`config.mk`:
```
export PLATFORM = asap7
export DESIGN_NAME = sd_stream_sink
export DESIGN_NICKNAME = d
export VERILOG_FILES = /design/src/rtl/sd_stream_sink.sv
export SDC_FILE = /design/constraint.sdc
export NUM_CORES = 1
export LEC_CHECK = 0
export BUFFER_PORTS_ARGS = -buffer_cell BUFx2_ASAP7_75t_R
export CAP_MARGIN = 20
export CORE_MARGIN = 1.2
export CORE_UTILIZATION = 56
export CORNER = WC
export CTS_CLUSTER_SIZE = 10
export DETAILED_ROUTE_END_ITERATION = 8
export GPL_ROUTABILITY_DRIVEN = 0
export PLACE_DENSITY = 0.78
export SLEW_MARGIN = 40
export SYNTH_ARGS = -nofsm -noshare
export SYNTH_HDL_FRONTEND = slang
export SYNTH_SLANG_ARGS = --single-unit
```
`constraint.sdc`:
```
# times in ps, capacitances in fF
create_clock -name clk -period 490 [get_ports clk]
set_input_delay 0 -clock clk [delete_from_list [all_inputs] [get_ports clk]]
set_output_delay 0 -clock clk [all_outputs]
set_load 0.5 [all_outputs]
```
`src/rtl/sd_stream_sink.sv`:
```
// Converts an MSD-first radix-2 signed-digit stream into a two's-complement fraction (Q/QM on-the-fly conversion).
// Word valid 1 cycle after the last digit; Out_rd drops while a word is held, so upstream stalls until word_rd.
module sd_stream_sink #(
   parameter int N_DIGITS = 8,
   parameter int CNT_W    = 4
) (
   input  logic                clk,
   input  logic                reset_n,
   input  logic [1:0]          digit_in,
   input  logic                Out_vd,
   output logic                Out_rd,
   input  logic                frame_clr,
   output logic [N_DIGITS:0]   word_out,
   output logic                word_vd,
   input  logic                word_rd,
   output logic                digit_err
);

   typedef enum logic {COLLECT, HOLD} state_t;

   state_t              state, state_nxt;
   logic [N_DIGITS:0]   q, qm, q_nxt, qm_nxt;
   logic [N_DIGITS:0]   conv_q, conv_qm;
   logic [N_DIGITS:0]   word_nxt;
   logic [CNT_W-1:0]    cnt, cnt_nxt;
   logic                accept, last_digit, err_nxt;

   assign accept     = Out_vd && Out_rd;
   assign last_digit = (cnt == CNT_W'(N_DIGITS - 1));

   // Q tracks the converted value, QM tracks Q - ulp, so a -1 digit never needs a borrow chain.
   always_comb begin
      conv_q  = {q[N_DIGITS-1:0], 1'b0};
      conv_qm = {qm[N_DIGITS-1:0], 1'b1};
      case (digit_in)
         2'b01: begin
            conv_q  = {q[N_DIGITS-1:0], 1'b1};
            conv_qm = {q[N_DIGITS-1:0], 1'b0};
         end
         2'b11: begin
            conv_q  = {qm[N_DIGITS-1:0], 1'b1};
            conv_qm = {qm[N_DIGITS-1:0], 1'b0};
         end
         default: ;
      endcase
   end

   always_comb begin
      state_nxt = state;
      q_nxt     = q;
      qm_nxt    = qm;
      cnt_nxt   = cnt;
      err_nxt   = digit_err;
      word_nxt  = word_out;
      if (frame_clr) begin
         state_nxt = COLLECT;
         cnt_nxt   = '0;
         q_nxt     = '0;
         qm_nxt    = '1;
         err_nxt   = 1'b0;
      end else begin
         case (state)
            COLLECT: begin
               if (accept) begin
                  q_nxt  = conv_q;
                  qm_nxt = conv_qm;
                  if (digit_in == 2'b10) err_nxt = 1'b1;
                  if (last_digit) begin
                     cnt_nxt   = '0;
                     state_nxt = HOLD;
                     word_nxt  = conv_q;
                  end else begin
                     cnt_nxt = cnt + 1'b1;
                  end
               end
            end
            HOLD: begin
               if (word_rd) begin
                  state_nxt = COLLECT;
                  q_nxt     = '0;
                  qm_nxt    = '1;
                  err_nxt   = 1'b0;
               end
            end
            default: state_nxt = COLLECT;
         endcase
      end
   end

   // Handshake outputs are registered from the next state so Out_rd stays low through reset.
   always_ff @(posedge clk or negedge reset_n) begin
      if (!reset_n) begin
         state     <= COLLECT;
         q         <= '0;
         qm        <= '1;
         cnt       <= '0;
         word_out  <= '0;
         word_vd   <= 1'b0;
         Out_rd    <= 1'b0;
         digit_err <= 1'b0;
      end else begin
         state     <= state_nxt;
         q         <= q_nxt;
         qm        <= qm_nxt;
         cnt       <= cnt_nxt;
         word_out  <= word_nxt;
         word_vd   <= (state_nxt == HOLD);
         Out_rd    <= (state_nxt == COLLECT);
         digit_err <= err_nxt;
      end
   end

endmodule

```
==> results of run 1 <==
placed cells by master (no fill, tap or decap):
cell type	count
TIEHIx1_ASAP7_75t_R	32
DFFASRHQNx1_ASAP7_75t_R	32
OAI22x1_ASAP7_75t_R	7
BUFx8_ASAP7_75t_R	1
INVx1_ASAP7_75t_R	15
AOI22x1_ASAP7_75t_R	7
OR2x2_ASAP7_75t_R	1
NAND2x2_ASAP7_75t_R	1
OR5x1_ASAP7_75t_R	1
AOI21x1_ASAP7_75t_R	11
AOI211x1_ASAP7_75t_R	1
AND3x2_ASAP7_75t_R	1
BUFx3_ASAP7_75t_R	4
AND3x1_ASAP7_75t_R	22
AO21x1_ASAP7_75t_R	16
OR3x1_ASAP7_75t_R	1
AND3x4_ASAP7_75t_R	3
NAND2x1_ASAP7_75t_R	4
INVx3_ASAP7_75t_R	2
OR4x1_ASAP7_75t_R	1
INVx2_ASAP7_75t_R	1
NOR2x2_ASAP7_75t_R	1
BUFx2_ASAP7_75t_R	34
AO21x2_ASAP7_75t_R	1
AND2x2_ASAP7_75t_R	3
AND4x1_ASAP7_75t_R	3
XNOR2x2_ASAP7_75t_R	3
NOR2x1_ASAP7_75t_R	2
through the flow:
stage          util (%)  std cells  instance area (sq um)
2_1_floorplan         -        180                   25.4
3_3_place_gp       67.1        237                   27.0
3_5_place_dp       67.2        237                   27.0
4_1_cts            70.5        254                   28.4
5_1_grt            71.2        257                   28.6
6_report           71.2        257                   28.6
cells in the mapped netlist:
cell / number
AND2x2_ASAP7_75t_R: 3
AND3x1_ASAP7_75t_R: 22
AND3x2_ASAP7_75t_R: 1
AND3x4_ASAP7_75t_R: 3
AND4x1_ASAP7_75t_R: 3
AO21x1_ASAP7_75t_R: 16
AO21x2_ASAP7_75t_R: 1
AOI211x1_ASAP7_75t_R: 1
AOI21x1_ASAP7_75t_R: 11
AOI22x1_ASAP7_75t_R: 7
BUFx12f_ASAP7_75t_R: 1
BUFx3_ASAP7_75t_R: 3
BUFx5_ASAP7_75t_R: 1
BUFx6f_ASAP7_75t_R: 3
DFFASRHQNx1_ASAP7_75t_R: 32
INVx1_ASAP7_75t_R: 15
INVx2_ASAP7_75t_R: 1
INVx3_ASAP7_75t_R: 2
NAND2x1_ASAP7_75t_R: 4
NAND2x2_ASAP7_75t_R: 1
NOR2x1_ASAP7_75t_R: 2
NOR2x2_ASAP7_75t_R: 1
OAI22x1_ASAP7_75t_R: 7
OR2x2_ASAP7_75t_R: 1
OR3x1_ASAP7_75t_R: 1
OR4x1_ASAP7_75t_R: 1
OR5x1_ASAP7_75t_R: 1
TIEHIx1_ASAP7_75t_R: 1
XNOR2x2_ASAP7_75t_R: 3
cell families after synthesis:
group	after synthesis	synth area share, %
simple gates	44	18.4
compound gates	43	20.8
flops	32	50.5
buf+inv	26	8.08
xor+xnor	3	2.00
other cells	1	0.182
what timing repair did:
item	CTS	global route
setup buffers	0	0
hold buffers	9	1
endpoints found under the hold margin	38	24
gates resized for setup	0	0
path summary, 6_finish.rpt:
path,endpoint,cells after the start
setup reg to reg,word_out[1],5
hold / removal,q[6],4
max in group asynchronous,qm[0],4
hold reg to reg,cnt[3],1
setup / recovery,word_out[1],5
min in group clk,state,5
state kept, by name (all words and copies together), names as in the netlist:
| register | flops |
|---|---|
| word_out | 9 |
| q | 8 |
| qm | 8 |
| cnt | 4 |
| Out_rd | 1 |
| digit_err | 1 |
| state | 1 |
power by group through the flow:
stage               logic [mW]  registers [mW]  clock network (mW)
global placement        0.0162          0.0528                   0
finish                  0.0178          0.0514              0.0358
global route            0.0189          0.0515              0.0387
CTS                     0.0175          0.0514              0.0363
detailed placement      0.0164          0.0529                   0
floorplan               0.0142          0.0525                   0
metal layers:
layer	up-vias	GRT usage [%]	wire (microns)
M6	0	0	0
M5	0	2.17	13
M1	605	-	-
M3	75	14.4	215
M4	16	2.87	31
M2	884	14.1	141
M7	-	0	0
critical path, delay by kind of cell, from the launching register on:
| kind | cells | cell delay [ps] |
|---|---|---|
| buffers and inverters | 2 | 74 |
| AND/OR/NAND/NOR | 2 | 144 |
| flip-flops | 1 | 119 |
| AO/OA/AOI/OAI | 1 | 20 |
area by class of cell:
| cell class | instances | area (sq um) |
|---|---|---|
| Sequential cell | 32 | 12.1 |
| Fill cell | 214 | 11.6 |
| Multi-Input combinational cell | 90 | 9.90 |
| Timing Repair Buffer | 31 | 2.32 |
| Tie cell | 32 | 1.40 |
| Tap cell | 46 | 1.34 |
| Inverter | 18 | 0.860 |
| Clock buffer | 8 | 0.685 |
==> results, run 1 <==
- Clock tree synthesis selected as its root buffer the cell BUFx2_ASAP7_75t_R.
- Sequential cells account for 49.0% of the total power.
- STA puts the critical path data arrival time at 433 ps.
- The setup check on the worst reg-to-reg path leaves a slack of 102 ps.
- A synthesized cell averages 0.161 sq um.
- For this run, the post-layout net count is 217.
- The ratio of total power to cell area is 3670 mW/mm^2.
- Setup violations remaining at the end of the flow were counted as 0.
- The worst hold margin is 2.69 ps.
- The wire length reported by the detailed router is 402 microns.
- The initial core utilization is 59.7%.
- The horizontal extent of the die is 8.95 microns.
- The number of hold violations in the final report is 0.
- The number of buffer cells added on primary ports is 18.
- The critical path launch point type is a register.
- For this run, the number of Yosys warnings is 1.
- TritonCTS built the clock tree.
- The largest area contributor in the netlist is DFFASRHQNx1_ASAP7_75t_R.
- The post-synthesis cell count is 149.
- Total power for the finished layout comes to 0.105 mW.
- In the routed design, unresolved DRC markers number 0.
- 19 I/O pins were placed.
- Row generation in the floorplan step produced 23 rows.
- The number of DRC markers after the initial detailed-route iteration is 21.
- Summed over all cells, the static leakage comes to 272 nW.
- The sequential area share after synthesis is 50.5%.
- The clock period minus final worst setup slack is 388 ps.
- The critical path endpoint category is a register.
- The area fraction of the dominant cell type after synthesis is 50.5%.
- The flow ran to the end, and the final reports show no timing, DRC or antenna violations.
- The count of clock tree sinks is 32.
- The H-tree generated during clock tree synthesis spans 2 levels.
- The largest net degree at the start of global routing is 33.
- The required time of the critical path is 535 ps.
- Relative to the synthesized area, the layout overhead comes to 19.2%.
- In this run the standard cell core region covers 40.2 sq um.
- The share of total power in combinational logic is 16.9%.
- Across all layers, the routed design uses 1580 vias.
- The post-placement worst setup slack is 83.6 ps.
- The min-delay analysis places its worst path in the category input port to asynchronous set/reset pin.
- The later-pin clock latency in the skew report is 76 ps.
- The full die area is 80.1 sq um.
- The number of nets with antenna violations after routing is 0.
- The number of buffers on the longest clock path is 2.
- The fraction of power spent switching nets is 30.4%.
- The largest fanout of any net on the critical path is 11.
- The maximum achievable frequency is 2580 MHz.
- After synthesis, the cell types taking the most area are DFFASRHQNx1_ASAP7_75t_R (51%), AND3x1_ASAP7_75t_R (8.0%), AO21x1_ASAP7_75t_R (5.8%).
- The critical path's largest stage delay is 119 ps.
- The internal portion of total power is 0.0728 mW.
- Traced cell by cell, the critical path runs through INVx3, AND4x1, NAND2x1, BUFx3, AOI21x1.
- The number of synthesized register bits is 32.
- The total routing resource utilization after global routing is 6.86%.
- The worst pin sits at a relative slew slack of 50.8%.
- In this run the vertical extent of the chip is 8.95 microns.
- The share of the clock period used by the worst path is 79.2%.
- In the routed layout, each cell is associated on average with a via count of 6.15.
- The number of diodes is 0.
- Detailed placement finished with a half-perimeter wire length of 296 microns.
- The first global-routing pass estimated 699 microns of wire.
- After synthesis, the netlist uses 29 different library cells.
- Setup slack closes at 102 ps.
- The cell area after technology mapping is 24.0 sq um.
- The clock network burns 34.1% of the power.
- Setup repair after global routing left no endpoint under its margin.
- The largest individual stage delay along the critical path comes from the cell DFFASRHQNx1_ASAP7_75t_R.
- The count of pins over their slew limit is 0.
- The clock arrives with 6.86 ps of skew.
- The timing startpoint of the critical path is Out_rd.
- The beginning of the worst register-to-register path is Out_rd.
- For the pin with the worst max-slew slack, the measured transition is 158 ps.
- The count of max-cap constraint violations is 0.
- After clock tree synthesis, the clock-pin slew on the worst setup and hold paths is 47 ps.
- The setup TNS is 0 ps.
- The share of final-layout standard cells stronger than drive strength 1 is 26.5%.
- The switching power is 0.0319 mW.
- The total CTS buffers is 5.
- The largest voltage drop on the vdd net is 1590 uV.
- The iteration count of the initial detailed-routing pass is 3.
- The critical path is of the register to register type.
- The average wire length per cell after detail routing is 1.56 microns.
- The number of global-route vias before repair is 1565.
- Summed over all layers, the global routing overflow is 0.
No activity file was read; power rests on OpenSTA's default activity.
==> run 2: changes to the inputs <==
Settings changed: ABC_AREA set to 1, PLACE_DENSITY 0.78 to 0.77.
Clock period 490 ps to 380 ps, I/O delays scaled along.
==> results, run 2 <==
- The iteration count of the initial detailed-routing pass is 2 (-1).
- The overall overflow remaining after global route was 0 (unchanged).
- The share of final-layout standard cells stronger than drive strength 1 came to 27.1% (+0.57 points).
- In this design, the critical path's most frequently occurring cell is NAND2x2_ASAP7_75t_R.
- The class of the tightest hold or removal check is input port to register.
- The number of buffer cells added on primary ports came to 18 (unchanged).
- The count of buffering cells on the critical path with inverters included is 2 (unchanged).
- The count of max-cap constraint violations is 0 (unchanged).
- The mean instance size in the synthesized netlist is 0.137 sq um (-15%).
- The uppermost layer routed is M5.
- The flip-flop count of the largest register after layout is 9 (unchanged).
- The slew at the pin closest to its max-slew limit is 159 ps (+1.17 ps).
- The count of pins over their slew limit is 0 (unchanged).
- The number of DRC markers after the initial detailed-route iteration is 2 (-90%).
- The full die area is 91.0 sq um (+14%).
- The M4 wire length came to 39 microns (+26%).
- The final cell area excluding filler cells is 35.0 sq um (+22%).
- The leakage power summed over all cells is 333 nW (+23%).
- The number of setup violations in the final report came to 0 (unchanged).
- The wire length reported by the detailed router is 438 microns (+9.0%).
- The switching power is 0.0634 mW (+99%).
- The final-stage net count came to 290 (+34%).
- The sum of M3 wire segment lengths after detailed routing was 212 microns (-1.4%).
- The category of the critical setup timing path is register to register.
- Setup repair after global routing left no endpoint under its margin.
- The clock tree from TritonCTS is done.
- The count of clock tree sinks is 32 (unchanged).
- The maximum achievable frequency is 2790 MHz (+8.4%).
- The number of cells in the design after placement came to 310 (+31%).
- The number of levels in the clock H-tree is 2 (unchanged).
- The cell area after technology mapping is 28.6 sq um (+19%).
- The fraction of power spent switching nets is 33.6% (+3.2 points).
- The part of the total power dissipated in sequential elements is 39.4% (-9.6 points).
- The worst setup path is launched from a register.
- Among all cell types in the netlist, the one instantiated most often is OAI21x1_ASAP7_75t_R.
- The number of primary I/O pins is 19 (unchanged).
- Leaving out fill and tap cells, the most frequent cell in the layout is OAI21x1_ASAP7_75t_R.
- The number of hold violations in the final report came to 0 (unchanged).
- The largest voltage drop on the vdd net is 1490 uV (-6.3%).
- The die height is 9.54 microns (+6.6%).
- The via count of the routed design was 1877 (+19%).
- The number of buffers on the longest clock path came to 2 (unchanged).
- The total of warnings raised by yosys was 1 (unchanged).
- The slowest stage cell on the critical path is DFFASRHQNx1_ASAP7_75t_R.
- The clock period minus final worst setup slack is 358 ps (-30.0 ps).
- The internal portion of total power is 0.125 mW (+72%).
- The largest registers in the layout are word_out x9, q x8, qm x8.
- In this design, the largest share of critical-path delay is due to simple AND/OR/NAND/NOR gates.
- Leaving out fill and tap cells, the most frequent cells in the layout are OAI21x1_ASAP7_75t_R (57), BUFx2_ASAP7_75t_R (39), INVx1_ASAP7_75t_R (35).
- The instance area after placement is 32.9 sq um (+22%).
- The post-placement worst setup slack is 26.9 ps (-56.7 ps).
- The number of nets with antenna violations after routing was 0 (unchanged).
- The worst endpoint data arrival time is 402 ps (-32 ps).
- The clock-pin slew reported for the worst setup and hold paths after clock tree synthesis is 47 ps (about the same).
- The number of synthesized register bits was 32 (unchanged).
- The later-pin clock latency in the skew report is 75 ps (about the same).
- The average via count per standard cell is 5.62 (-8.6%).
- The global-route wire length before repair is 783 microns (+12%).
- By count the netlist is led by OAI21x1_ASAP7_75t_R (57), INVx1_ASAP7_75t_R (35), DFFASRHQNx1_ASAP7_75t_R (32), NOR2x1_ASAP7_75t_R (30), AND2x2_ASAP7_75t_R (15).
- The signal on the critical path passes through INVx5, NOR2x2, NAND2x2, NAND2x2, INVx6, OAI21x1.
- The total routing resource utilization after global routing was 6.80% (-0.051 points).
- Ranked by flip-flop count, first place goes to word_out.
- The share of the clock period used by the worst path is 94.2% (+15 points).
- The buffer type at the clock tree root is BUFx2_ASAP7_75t_R.
- The sequential area share after synthesis was 42.5% (-8.0 points).
- The number of diodes is 0 (unchanged).
- The routed length on M2 is 168 microns (+19%).
- The average wire length per cell after detail routing is 1.31 microns (-16%).
- The ratio of total power to cell area came to 5400 mW/mm^2 (+47%).
- The HPWL after detailed placement is 341 microns (+15%).
- The largest fanout of any net on the critical path is 10 (-1).
- The total design power is 0.189 mW (+80%).
- The row count was 25 (+8.7%).
- The area added between synthesis and finish is 22.6%.
- The total CTS buffers was 5 (unchanged).
- The horizontal extent of the die was 9.54 microns (+6.6%).
- The number of global-route vias before repair was 1791 (+14%).
- The worst relative slew slack is 50.4% (-0.36 points).
- The number of cells upsized or downsized after cts is 0 (unchanged).
- The most used flip-flop cell after synthesis is DFFASRHQNx1_ASAP7_75t_R.
- The share of total power in combinational logic came to 28.7% (+12 points).
- The largest net degree at the start of global routing came to 33 (unchanged).
- The critical path's largest stage delay is 114 ps (-5 ps).
- The biggest area contributor in the post-synthesis netlist is DFFASRHQNx1_ASAP7_75t_R.
- The proportion of power drawn by the clock network is 31.9% (-2.2 points).
- The largest clock skew in the final design is 6.94 ps (+0.0750 ps).
- The initial core utilization is 59.8% (+0.14 points).
- The area fraction of the dominant cell type after synthesis was 42.5% (-8.0 points).
- The final setup slack of the worst path is 22.0 ps (-80.0 ps).
- The total core area is 47.7 sq um (+19%).
- The post-synthesis cell count came to 209 (+40%).
- The share of flip-flops with an asynchronous set or reset was 100% (unchanged).
- The final cell count without fillers is 334 (+30%).
- The required time of the critical path was 424 ps (-112 ps).
- The critical path endpoint category is a register.
- Yosys attributes the largest share of cell area to DFFASRHQNx1_ASAP7_75t_R (42%), OAI21x1_ASAP7_75t_R (23%), NOR2x1_ASAP7_75t_R (9.2%).
- The number of distinct library cell variants in the gate-level netlist after synthesis is 21 (-28%).
- The setup TNS was 0 ps (unchanged).
- The final routed DRC violation total is 0 (unchanged).
- The flow ran to the end, and the final reports show no timing, DRC or antenna violations.
## run 2: what timing repair did
item | 4_1_cts | 5_1_grt
hold buffers | 13 | 1
setup buffers | 0 | 0
hold endpoints to repair | 42 | 24
## run 2: worst min-delay path, cell delays in order
cell                 delay (ps)
BUFx2_ASAP7_75t_R            19
BUFx2_ASAP7_75t_R            33
INVx2_ASAP7_75t_R            23
OAI21x1_ASAP7_75t_R          18
NOR2x1_ASAP7_75t_R           14
## run 2: kinds of logic (layout without fill, tap and decap cells)
| kind of cell | Yosys count | count (layout) | synth area share, % |
|---|---|---|---|
| AOI/OAI and AO/OA | 61 | 61 | 24.8 |
| buffers and inverters | 44 | 88 | 7.91 |
| and+or+nand+nor | 71 | 71 | 24.7 |
| other | 1 | 32 | 0.153 |
| DFF | 32 | 32 | 42.5 |
## run 2: power by group through the flow
stage | clock network (mW) | logic [mW] | registers, mW
after floorplan | 0 | 0.0420 | 0.0756
after global placement | 0 | 0.0508 | 0.0763
after detailed placement | 0 | 0.0516 | 0.0764
after CTS | 0.0611 | 0.0538 | 0.0746
after global routing | 0.0637 | 0.0581 | 0.0752
final | 0.0603 | 0.0542 | 0.0745
## run 2: through the flow
stage          hold WS, ps  util (%)
6_report              3.09      73.3
5_1_grt              0.907      73.3
4_1_cts              0.690      72.8
3_5_place_dp          32.8      68.8
3_3_place_gp          47.3      68.2
2_1_floorplan        -42.8         -
## run 2: metal layers
metal,up-vias,global-route usage [%]
M7,-,0
M6,0,0
M5,0,2.56
M4,16,2.24
M3,91,13.3
M2,1007,15.1
M1,763,-
## run 2: cell type report
cell class              count  area, sq um
multi-input cells         132         14.1
fillers                   258         12.7
flip-flops and latches     32         12.1
repair buffers             41         3.09
inverters                  39         1.87
well taps                  50         1.46
tie cells                  32         1.40
clock buffers               8        0.948
## run 2: final timing paths
path | start | endpoint | slack, ps | depth (start not counted)
max reg2reg | state | q[7] | 22 | 6
min in group asynchronous | reset_n | q[0] | 7 | 4
max in group asynchronous | reset_n | qm[6] | 285 | 4
min | frame_clr | cnt[3] | 3 | 5
min reg2reg | q[7] | q[7] | 85 | 1
max | state | q[7] | 22 | 6
